==> config.mk <==
export PLATFORM = asap7
export DESIGN_NAME = pc_fetch_ctrl
export DESIGN_NICKNAME = d
export VERILOG_FILES = /design/src/rtl/cpu_pkg.sv /design/src/rtl/pc_fetch_ctrl_flush_ctr.sv /design/src/rtl/pc_fetch_ctrl.sv
export SDC_FILE = /design/constraint.sdc
export NUM_CORES = 1
export LEC_CHECK = 0
export ABC_AREA = 1
export BUFFER_PORTS_ARGS = -buffer_cell BUFx2_ASAP7_75t_R
export CAP_MARGIN = 20
export CORE_UTILIZATION = 30
export CORNER = BC
export CTS_BUF_LIST = BUFx4_ASAP7_75t_R BUFx8_ASAP7_75t_R
export DETAILED_ROUTE_END_ITERATION = 12
export GPL_ROUTABILITY_DRIVEN = 0
export PLACE_DENSITY = 0.51
export SLEW_MARGIN = 25
export SYNTH_ARGS = -nofsm -noshare
export SYNTH_HDL_FRONTEND = slang
export SYNTH_SLANG_ARGS = --single-unit
==> constraint.sdc <==
# times in ps, capacitances in fF
create_clock -name clk -period 230 [get_ports clk]
set_clock_uncertainty 20 [all_clocks]
set_input_delay 23 -clock clk [delete_from_list [all_inputs] [get_ports clk]]
set_output_delay 23 -clock clk [all_outputs]
set_load 1 [all_outputs]
==> src/rtl/cpu_pkg.sv <==
// Shared CPU definitions: branch-type codes, fetch defaults and the fetch FSM state encoding.
package cpu_pkg;

  localparam int DEF_PC_W           = 8;
  localparam int DEF_RESET_VEC_ADDR = 0;
  localparam int DEF_INT_VEC_ADDR   = 1;

  typedef enum logic [2:0] {
    BR_NONE = 3'd0,
    BR_EQ   = 3'd1,
    BR_NE   = 3'd2,
    BR_LT   = 3'd3,
    BR_GE   = 3'd4,
    BR_JMP  = 3'd5
  } br_type_e;

  typedef enum logic [1:0] {
    S_RST_VEC = 2'd0,
    S_RUN     = 2'd1,
    S_INT_VEC = 2'd2
  } fetch_state_e;

endpackage

==> src/rtl/pc_fetch_ctrl_flush_ctr.sv <==
// Loadable saturating down-counter; flush stays high while the count is non-zero.
module flush_ctr #(
  parameter int unsigned FLUSH_CYCLES = 1
) (
  input  logic clk,
  input  logic rst_n,
  input  logic i_load,
  output logic o_flush
);

  logic [1:0] r_cnt;

  // A reload replaces the remaining count rather than adding to it.
  always_ff @(posedge clk or negedge rst_n) begin
    if (!rst_n) begin
      r_cnt <= 2'd0;
    end else if (i_load) begin
      r_cnt <= 2'(FLUSH_CYCLES);
    end else if (r_cnt != 2'd0) begin
      r_cnt <= r_cnt - 2'd1;
    end
  end

  assign o_flush = (r_cnt != 2'd0);

endmodule

==> src/rtl/pc_fetch_ctrl.sv <==
// Program counter and fetch-redirect controller: vector loads, branch/interrupt redirects,
// stall hold and front-end flush generation.
module pc_fetch_ctrl
  import cpu_pkg::*;
#(
  parameter int          PC_W           = DEF_PC_W,
  parameter int          RESET_VEC_ADDR = DEF_RESET_VEC_ADDR,
  parameter int          INT_VEC_ADDR   = DEF_INT_VEC_ADDR,
  parameter int unsigned FLUSH_CYCLES   = 1
) (
  input  logic            clk,
  input  logic            rst_n,
  input  logic            b_take,
  input  logic [PC_W-1:0] b_target,
  input  logic            stall,
  input  logic            int_req,
  input  logic [PC_W-1:0] imem_data,
  output logic [PC_W-1:0] pc,
  output logic [PC_W-1:0] pc_plus1,
  output logic            fetch_valid,
  output logic            flush,
  output logic            int_ack,
  output logic [PC_W-1:0] ret_pc
);

  fetch_state_e    r_state;
  fetch_state_e    w_state_nxt;
  logic [PC_W-1:0] r_pc;
  logic [PC_W-1:0] w_pc_nxt;
  logic [PC_W-1:0] r_ret_pc;
  logic [PC_W-1:0] w_ret_nxt;
  logic            w_load;
  logic            w_int_ack;
  logic            w_flush;

  always_ff @(posedge clk or negedge rst_n) begin
    if (!rst_n) begin
      r_state  <= S_RST_VEC;
      r_pc     <= PC_W'(RESET_VEC_ADDR);
      r_ret_pc <= '0;
    end else begin
      r_state  <= w_state_nxt;
      r_pc     <= w_pc_nxt;
      r_ret_pc <= w_ret_nxt;
    end
  end

  // Priority in S_RUN: branch, then interrupt (only when not stalled), then stall, then increment.
  always_comb begin
    w_state_nxt = r_state;
    w_pc_nxt    = r_pc;
    w_ret_nxt   = r_ret_pc;
    w_load      = 1'b0;
    w_int_ack   = 1'b0;
    case (r_state)
      S_RST_VEC, S_INT_VEC: begin
        w_pc_nxt    = imem_data;
        w_state_nxt = S_RUN;
      end
      S_RUN: begin
        if (b_take) begin
          w_pc_nxt = b_target;
          w_load   = 1'b1;
        end else if (int_req && !stall) begin
          w_ret_nxt   = r_pc;
          w_int_ack   = 1'b1;
          w_pc_nxt    = PC_W'(INT_VEC_ADDR);
          w_state_nxt = S_INT_VEC;
          w_load      = 1'b1;
        end else if (!stall) begin
          w_pc_nxt = r_pc + PC_W'(1);
        end
      end
      default: begin
        w_state_nxt = S_RST_VEC;
        w_pc_nxt    = PC_W'(RESET_VEC_ADDR);
      end
    endcase
  end

  flush_ctr #(
    .FLUSH_CYCLES(FLUSH_CYCLES)
  ) u_flush_ctr (
    .clk    (clk),
    .rst_n  (rst_n),
    .i_load (w_load),
    .o_flush(w_flush)
  );

  assign pc          = r_pc;
  assign pc_plus1    = r_pc + PC_W'(1);
  assign ret_pc      = r_ret_pc;
  assign flush       = w_flush;
  assign int_ack     = w_int_ack;
  assign fetch_valid = (r_state == S_RUN) && !stall && !w_flush;

endmodule

* Word-level counts from Yosys, hierarchy flattened *
Index checks and enable logic that the tools add are counted.

operators by class
  equality and inequality tests = 5
  order comparisons = 0
  reductions and logical operators = 11
  add/sub/neg operators = 2
  bitwise gates (word level) = 1
  divide/modulo/power cells = 0
  shift-type cells = 0
  multiplexer cells = 14
  multiply operators = 0

operators with widths
  operator                                           count
  2-to-1 mux 8 bit                                   3
  case mux 8 bit (2 select lines)                    1
  adder 8 x 1 -> 8 bit (second input constant)       1
  2-to-1 mux 2 bit                                   4
  2-to-1 mux 1 bit                                   5
  inequality test 2 bit (second input constant)      2
  inequality test 4 bit (second input constant)      1
  case mux 2 bit (2 select lines)                    1
  nonzero test 2 bit                                 2
  logical AND 1 bit                                  3
  AND reduction 3 bit                                1
  == test 2 x 1 -> 1 bit (second input constant)     1
  == test 2 bit (second input constant)              1
  zero test 1 bit                                    2
  zero test 2 bit                                    1
  AND reduction 2 bit                                1
  OR reduction 2 bit                                 1
  subtractor 2 x 1 -> 2 bit (second input constant)  1
  NOT 1 bit                                          1

word-level totals
  latch bits = 0
  memory bits (writable) = 0
  bits in read-only memories = 0
  flip-flop bits (word level) = 20
  memories kept = 0
  output and inout port bits = 27

* Longest topological paths before layout *
Gate-level depths: netlist of run 1.

  word-level depth = 6
  depth in mapped cells = 8
  mapped depth without buffers = 8

* Modules after synthesis *
Synthesis of run 1 repeated with hierarchy kept, for this count alone.

second synthesis, totals
  cells, all modules = 155
  area, all modules = 19.975 µm²

by module, submodules not included
  module         area an instance (µm²)  instances  seq. area each (µm²)  cells each
  pc_fetch_ctrl  18.706                  1          6.823                 147
  flush_ctr      1.268                   1          0.758                 8

* Worst setup path after synthesis of run 1 *
No wires, ideal clock.

  kind = flip-flop to flip-flop
  start point = register r_pc[0], in the netlist pc[0]
  end point = register r_pc[5], in the netlist pc[5]
  slack = 39.3 ps
  arrival = 155.7 ps
  data required time = 194.9 ps
  setup time = 15.1 ps
  buffers on the path = 0
  stages on the path, launching flop included = 9
  path through = DFFASRHQNx1 > NOR2x2 > NAND2x2 > INVx1 > NAND2x1 > NAND2x1 > OAI21x1 > NAND2x1 > AOI21x1

on the way
  cells in the longest elaborated chain, start to end = 5

RTL lines
  what                             line                 source
  from (decl)                      pc_fetch_ctrl.sv:28  logic [PC_W-1:0] r_pc;
  from (signal assigned)           pc_fetch_ctrl.sv:39  r_pc <= PC_W'(RESET_VEC_ADDR);
  from (signal assigned)           pc_fetch_ctrl.sv:43  r_pc <= w_pc_nxt;
  adder 8 x 1 -> 8 bit             pc_fetch_ctrl.sv:71  w_pc_nxt = r_pc + PC_W'(1);
  2-to-1 mux 8 bit                 pc_fetch_ctrl.sv:70  end else if (!stall) begin
  2-to-1 mux 8 bit                 pc_fetch_ctrl.sv:64  end else if (int_req && !stall) begin
  2-to-1 mux 8 bit                 pc_fetch_ctrl.sv:61  if (b_take) begin
  case mux 8 bit (2 select lines)  pc_fetch_ctrl.sv:55  case (r_state)

No other way between the ends. The select of a mux whose other input is x is not followed.
A chain may end at the register's enable or synchronous reset.

* Worst setup path after layout of run 1 *
  start point = register r_pc[5], in the netlist pc[5]
  end point = output port pc_plus1[6]

on the way
  cells in the longest elaborated chain, start to end = 1

RTL lines
  what                  line                 source
  adder 8 x 1 -> 8 bit  pc_fetch_ctrl.sv:91  assign pc_plus1 = r_pc + PC_W'(1);
  to (decl)             pc_fetch_ctrl.sv:19  output logic [PC_W-1:0] pc_plus1,

No other way between the ends.

==> results of run 1 <==
## synth_stat cells (all sizes together)
cell	number	area share
AND2	6	0.027
INV	29	0.067
AOI21	14	0.083
NOR2	21	0.099
AO22	1	0.0066
OA21	3	0.015
NOR3	1	0.0081
AND3	3	0.013
DFFASRHQN	20	0.38
OR4	1	0.0052
AO21	13	0.058
AOI22	2	0.015
XOR2	3	0.025
BUF	7	0.057
NAND2	20	0.094
TIEHI	1	0.0022
OAI21	7	0.041
## how the worst max path moves through the flow
stage           from     endpoint  depth (start not counted)  slack, ps
3_5_place_dp   pc[1]        pc[5]                          8         40
4_1_cts        pc[3]  pc_plus1[5]                          7        0.7
3_3_place_gp   pc[1]  pc_plus1[5]                          7         41
6_report       pc[5]  pc_plus1[6]                          7          6
2_1_floorplan  pc[0]        pc[5]                          8         39
5_1_grt        pc[5]  pc_plus1[6]                          7         -3
## routing by layer
layer  track usage  share of wire  up-vias
M1               -              -      647
M2          0.1240           0.41      841
M3         0.09925           0.44       85
M4         0.02555           0.10       22
M5         0.01817          0.047        0
M6               0              0        0
M7               0              0        -
## cell families after synthesis
| family | share of synthesized area |
|---|---|
| AND/OR/NAND/NOR | 0.2463 |
| AO/OA/AOI/OAI | 0.2190 |
| buffers and inverters | 0.1239 |
| flip-flops | 0.3835 |
| XOR/XNOR | 0.02507 |
| other | 0.002212 |
## critical path: cells and delay by family, from the launching register on
| family | cells | cell delay [ps] |
|---|---|---|
| DFF | 1 | 52 |
| and+or+nand+nor | 4 | 58 |
| buffers and inverters | 3 | 30 |
## cell usage in the layout (no fill, tap or decap), types with 3 or more instances in the layout
cell type,count
OA21x2,3
BUFx2,74
AND3x1,3
AOI21x1,14
OAI21x1,7
INVx1,26
AO21x1,12
NAND2x1,18
NOR2x1,19
AND2x2,6
TIEHIx1,20
BUFx3,11
BUFx4,3
DFFASRHQNx1,20
## through the flow
step | cell area (um2) | setup WS [ps]
after floorplan | 20.60 | 39.25
after global placement | 25.03 | 41.18
after detailed placement | 25.03 | 40.17
after CTS | 27.64 | 0.7353
after global routing | 27.92 | -2.508
final | 27.92 | 6.205
## power by group through the flow
stage / Combinational (mW) / Sequential [mW] / Clock (mW)
6_report: 0.233 / 0.169 / 0.0780
2_1_floorplan: 0.143 / 0.175 / 0
3_5_place_dp: 0.208 / 0.176 / 0
3_3_place_gp: 0.208 / 0.176 / 0
4_1_cts: 0.231 / 0.170 / 0.0797
5_1_grt: 0.246 / 0.171 / 0.0842
## layout make-up
| cell class | count | area share |
|---|---|---|
| clock inverter | 1 | 0.002611 |
| timing repair buffer | 85 | 0.2277 |
| inverter | 29 | 0.04804 |
| sequential | 20 | 0.2715 |
| clock buffer | 3 | 0.01097 |
| tap | 58 | 0.06057 |
| multi-input combinational | 95 | 0.3473 |
| tie | 20 | 0.03133 |
## state kept, by name, indices dropped and copies added, names as in the netlist
register           flops
u_flush_ctr.r_cnt      2
r_state                2
ret_pc                 8
pc                     8
## timing repair
| item | CTS | global route |
|---|---|---|
| pin swaps | 0 | 3 |
| endpoints found under the hold margin | 30 | 1 |
| setup endpoints to repair | 5 | 4 |
| setup buffers | 3 | 2 |
| gates resized for setup | 0 | 2 |
| hold buffers | 27 | 1 |
==> qor.csv, run 1 <==
metric;value;unit
finalCritPeriodShare;0.9730;
cts_buffers;3;
seqCellArea;7.582;um2
period_needed;223.8;ps
cap_violations;0;
cts_root_buffer;BUFx4;
total_leakage_power;13.58;nW
die_y;10.12;um
netSwitchingFraction;0.3764;
rsz0062_at_grt;true;
criticalPathCategory;flip-flop to primary output;
fin_nets;275;
max_stage_delay;52;ps
pwr-share-comb;0.485;
reg2reg_slack;32;ps
timing.rr.start;r_state[0];
required;187;ps
first_iter_violations;26;
cts_tree;done;
grt.total_usage;0.05439;
vias;1595;
fp.dieW;10.12;um
worstHoldStart;b_target[6];
grt_pass1_vias;1563;
synthCells;152;
start_kind;flip-flop;
seq_area_frac_synth;0.3835;
yosys_warnings;1;
wl_m2;173;um
tightestPinTransition;66.51;ps
portBuffers;47;
clockBufferDepth;2;
ir_worst_vdd;3.557;mV
r2r_cells;6;
m4_length;44;um
core_region_area;63.00;um2
io_pins;48;
critPathSlowestCell;DFFASRHQNx1;
crit_path_cell_trace;NOR2x1, NAND2x1, NOR2x1, INVx1, NAND2x1, INVx1, BUFx3;
synth-seq-cells;20;
diodes;0;
endpoint_kind;primary output;
min_path_type;input pin to flip-flop;
synth.avg_cell_area;0.1301;um2
holdWs;-0.5777;ps
max_slew_margin;0.7922;
clk_latency;40;ps
pwr-share-clk;0.163;
pwr-share-seq;0.352;
grt-ovfl-total;0;
dr_wl_m3;186;um
dieArea;102.4;um2
tns;0;ps
crit_fanout;3;
postRouteAntennaNets;0;
grt_pass1_wl;701;um
hold_path_depth;6;
intPower;0.2992;mW
status;complete, but fails checks;
drc;0;
drive_gt1_frac;0.4269;
fin_util;0.4432;
drv_slew;0;
start_util;0.3138;
hpwl;332.6;um
synth.distinct_cells;26;
drtPass1Iterations;2;
setup_viol;0;
violations;hold timing;
dp.cells;274;
worstPathArrival;181;ps
p_sw;0.1807;mW
cts.sinks;20;
r2r-end;pc[1];
power.total;0.4799;mW
synth_area;19.77;um2
fillers;375;
wire_per_inst;1.360;um
final_cells;311;
grt_max_degree;21;
viasPerCell;5.129;
h-tree-depth;1;
rows;29;
pwr_density_cell;17190;mW/mm2
cts.clk_slew.worst_paths;19;ps
hold_violations;1;
wirelength;423;um
min_to;pc[6];
fmax;4.468;GHz
syn2layout_area_growth;41.23;%
multiInputGateArea;9.696;um2
(Power assumes the default switching activity.)
==> run 2: changes to the inputs <==
==> constraint.sdc (replaced) <==
# times in ps, capacitances in fF
create_clock -name clk -period 250 [get_ports clk]
set_clock_uncertainty 20 [all_clocks]
set_input_delay 25 -clock clk [delete_from_list [all_inputs] [get_ports clk]]
set_output_delay 25 -clock clk [all_outputs]
set_load 1 [all_outputs]
==> qor.csv, run 2 (synthesis results as in run 1) <==
metric;value;unit
grt_pass1_vias;1562;
dieArea;102.4;um2
setup_viol;0;
fp.dieW;10.12;um
r2r_cells;5;
status;complete, no violations;
grt_pass1_wl;700;um
min_to;pc[5];
core_region_area;63.00;um2
syn2layout_area_growth;37.69;%
rows;29;
wirelength;421;um
fillers;363;
fmax;4.222;GHz
dr_wl_m3;184;um
start_util;0.3138;
hold_path_depth;6;
crit_fanout;4;
hpwl;336.5;um
clk_latency;40;ps
vias;1560;
first_iter_violations;7;
pwr_density_cell;15920;mW/mm2
cts.clk_slew.worst_paths;18;ps
worstPathArrival;192;ps
timing.rr.start;r_state[0];
cts_buffers;3;
cts_root_buffer;BUFx4;
setup_slack;13.14;ps
cap_violations;0;
worstHoldStart;b_target[5];
finalCritPeriodShare;0.9475;
cts_resized;0;
grt.total_usage;0.05390;
fin_area;27.22;um2
endpoint_kind;primary output;
criticalPathCategory;flip-flop to primary output;
clockBufferDepth;2;
hold_violations;0;
fin_nets;267;
drive_gt1_frac;0.4041;
diodes;0;
io_pins;48;
die_y;10.12;um
start_kind;flip-flop;
portBuffers;47;
wl_m2;174;um
most-common-layout-cells;73 x BUFx2, 27 x INVx1, 20 x DFFASRHQNx1, 20 x TIEHIx1, 19 x NOR2x1;
period_needed;236.9;ps
drc;0;
mostFrequentLayoutCell;BUFx2;
rsz0062_at_grt;false;
ir_worst_vdd;3.203;mV
cts.sinks;20;
postRouteAntennaNets;0;
wire_per_inst;1.389;um
m4_length;41;um
tns;0;ps
r2r-end;pc[1];
drv_slew;0;
min_path_type;input pin to flip-flop;
preCtsSetupSlack;42.70;ps
cts_tree;done;
grt_max_degree;21;
grt-ovfl-total;0;
max_slew_margin;0.7880;
placed_area;24.86;um2
required;205;ps
h-tree-depth;1;
drtPass1Iterations;2;
viasPerCell;5.149;
tightestPinTransition;67.85;ps
total_leakage_power;12.99;nW
reg2reg_slack;31;ps
## run 2: cell count changes in the layout (fill, tap and decap cells not counted)
cell   previous run  this run
BUFx2            74        73
BUFx3            11         4
INVx1            26        27
INVx2             2         1
## run 2: cell type report
cell class                 instances  area (um2)  area share
multi-input combinational         95       9.696      0.3562
sequential                        20       7.582      0.2785
tap                               58       1.691     0.06213
tie                               20      0.8748     0.03214
timing repair buffer              77       5.672      0.2084
clock inverter                     1     0.07290    0.002678
clock buffer                       3      0.3062     0.01125
inverter                          29       1.327     0.04874
## run 2: layer usage
metal,part of all wire,GRT usage,up-vias
M7,0,0,-
M6,0,0,0
M5,0.050,0.01691,0
M4,0.097,0.02798,22
M3,0.44,0.09708,72
M2,0.41,0.1230,834
M1,-,-,632
## run 2: power by group
group	internal [mW]	leakage, nW	switching [mW]
logic	0.104	10.4	0.0978
registers	0.133	2.30	0.0260
clock network	0.0311	0.277	0.0417
## run 2: worst max path at each step
stage               start           to  slack (ps)  depth (start not counted)
5_1_grt             pc[1]  pc_plus1[5]           5                          7
3_5_place_dp   r_state[0]        pc[0]          43                          4
4_1_cts             pc[0]  pc_plus1[5]           5                          7
2_1_floorplan       pc[0]        pc[5]          59                          8
6_report            pc[1]  pc_plus1[5]          13                          7
3_3_place_gp   r_state[0]        pc[0]          46                          4
## run 2: critical path: stages, from the launching register on
cell and delay (ps):
DFFASRHQNx1 58, NOR2x2 20, NAND2x2 18, INVx1 13, NAND2x1 11, NAND2x1 10
INVx1 7, BUFx2 13
## run 2: metrics by stage
step | power [mW] | hold WS, ps | cells | util
2_1_floorplan | 0.2918 | -11.90 | 171 | -
3_3_place_gp | 0.3512 | 15.77 | 272 | 0.3946
3_5_place_dp | 0.3511 | 15.30 | 272 | 0.3946
4_1_cts | 0.4356 | 1.361 | 302 | 0.4307
5_1_grt | 0.4531 | 2.129 | 303 | 0.4321
6_report | 0.4333 | 1.357 | 303 | 0.4321
## run 2: what timing repair did
item | 4_1_cts | 5_1_grt
hold buffers | 26 | 0
endpoints found under the setup margin | 0 | 2
hold endpoints to repair | 30 | 0
setup buffers | 0 | 1
==> run 3: changes to the inputs <==
--- a/config.mk
+++ b/config.mk
@@ -13,7 +13,7 @@
 export CTS_BUF_LIST = BUFx4_ASAP7_75t_R BUFx8_ASAP7_75t_R
 export DETAILED_ROUTE_END_ITERATION = 12
 export GPL_ROUTABILITY_DRIVEN = 0
-export PLACE_DENSITY = 0.51
+export PLACE_DENSITY = 0.62
 export SLEW_MARGIN = 25
 export SYNTH_ARGS = -nofsm -noshare
 export SYNTH_HDL_FRONTEND = slang
==> qor.csv, run 3 (synthesis results as in run 1) <==
metric;value;unit
portBuffers;47;
hold_path_depth;3;
seqCellArea;7.582;um2
pwr-share-clk;0.169;
fin_nets;268;
r2r-end;pc[1];
worstHoldStart;b_take;
drv_slew;0;
total_leakage_power;13.05;nW
timing.rr.start;r_state[0];
fillers;384;
ir_worst_vdd;3.084;mV
final_cells;304;
fmax;4.200;GHz
wire_per_inst;1.349;um
status;complete, no violations;
fin_area;27.31;um2
mostFrequentLayoutCell;BUFx2;
grt.total_usage;0.05334;
cap_violations;0;
postRouteAntennaNets;0;
hpwl;330.7;um
cts.clk_slew.worst_paths;18;ps
r2r_cells;5;
criticalPathCategory;flip-flop to primary output;
io_pins;48;
rsz0062_at_grt;false;
grt_max_degree;21;
pwr_density_cell;15920;mW/mm2
worstPathArrival;193;ps
fin_util;0.4335;
intPower;0.2692;mW
endpoint_kind;primary output;
fp.dieW;10.12;um
first_iter_violations;19;
drive_gt1_frac;0.4065;
syn2layout_area_growth;38.13;%
drc;0;
wirelength;410;um
finalCritPeriodShare;0.9525;
cts_tree;done;
hold_violations;0;
cts_root_buffer;BUFx4;
cts.sinks;20;
dieArea;102.4;um2
h-tree-depth;1;
core_region_area;63.00;um2
p_sw;0.1655;mW
tns;0;ps
start_kind;flip-flop;
start_util;0.3138;
dp.cells;272;
die_y;10.12;um
viasPerCell;5.053;
cts_buffers;3;
clockBufferDepth;2;
crit_fanout;4;
setup_viol;0;
period_needed;238.1;ps
most-common-layout-cells;73 x BUFx2, 27 x INVx1, 20 x DFFASRHQNx1, 20 x TIEHIx1, 19 x NOR2x1;
tightestPinTransition;76.96;ps
multiInputGateArea;9.696;um2
netSwitchingFraction;0.3807;
reg2reg_slack;33;ps
diodes;0;
clk_latency;40;ps
required;205;ps
holdWs;0.4230;ps
grt_pass1_vias;1564;
max_slew_margin;0.7595;
placed_area;24.86;um2
min_path_type;input pin to flip-flop;
preCtsSetupSlack;42.91;ps
vias;1536;
grt-ovfl-total;0;
drtPass1Iterations;3;
rows;29;
setup_slack;11.88;ps
grt_pass1_wl;682;um
pwr-share-comb;0.464;
min_to;r_state[1];
power.total;0.4346;mW
pwr-share-seq;0.367;
-- run 3: changes by cell type in the layout (fill, tap and decap cells not counted), sizes merged --
| cell | change |
|---|---|
| BUF | +1 |
-- run 3: repair_timing --
item,CTS,global route
setup buffers,0,2
hold endpoints to repair,30,0
resized for setup,0,0
hold buffers,26,0
setup endpoints to repair,0,1
-- run 3: metal layers --
| metal | routed length (um) | track usage |
|---|---|---|
| M2 | 159 | 0.1128 |
| M3 | 185 | 0.1036 |
| M4 | 43 | 0.02393 |
| M5 | 22 | 0.02071 |
| M6 | 0 | 0 |
| M7 | 0 | 0 |
-- run 3: final cells by class --
type,count,area share
Timing Repair Buffer,78,0.2109
Inverter,29,0.04859
Clock inverter,1,0.002670
Clock buffer,3,0.01121
Tie cell,20,0.03203
Multi-Input combinational cell,95,0.3550
Tap cell,58,0.06193
Sequential cell,20,0.2776
-- run 3: worst max path at each step --
stage,from,end,slack [ps],depth (start not counted)
final,pc[1],pc_plus1[5],12,7
after floorplan,pc[0],pc[5],59,8
after CTS,pc[0],pc_plus1[5],5,7
after global routing,pc[1],pc_plus1[5],4,7
after global placement,r_state[0],pc[0],46,4
after detailed placement,r_state[0],pc[0],43,4
-- run 3: power groups by stage --
stage / registers (mW) / clock network (mW) / logic, mW
2_1_floorplan: 0.161 / 0 / 0.131
3_3_place_gp: 0.164 / 0 / 0.187
3_5_place_dp: 0.164 / 0 / 0.187
4_1_cts: 0.161 / 0.0741 / 0.200
5_1_grt: 0.161 / 0.0770 / 0.214
6_report: 0.159 / 0.0734 / 0.202
-- run 3: critical path, stage by stage (launching register included) --
cell	delay (ps)
DFFASRHQNx1	59
NOR2x2	20
NAND2x2	18
INVx1	13
NAND2x1	11
NAND2x1	10
INVx1	7
BUFx2	13
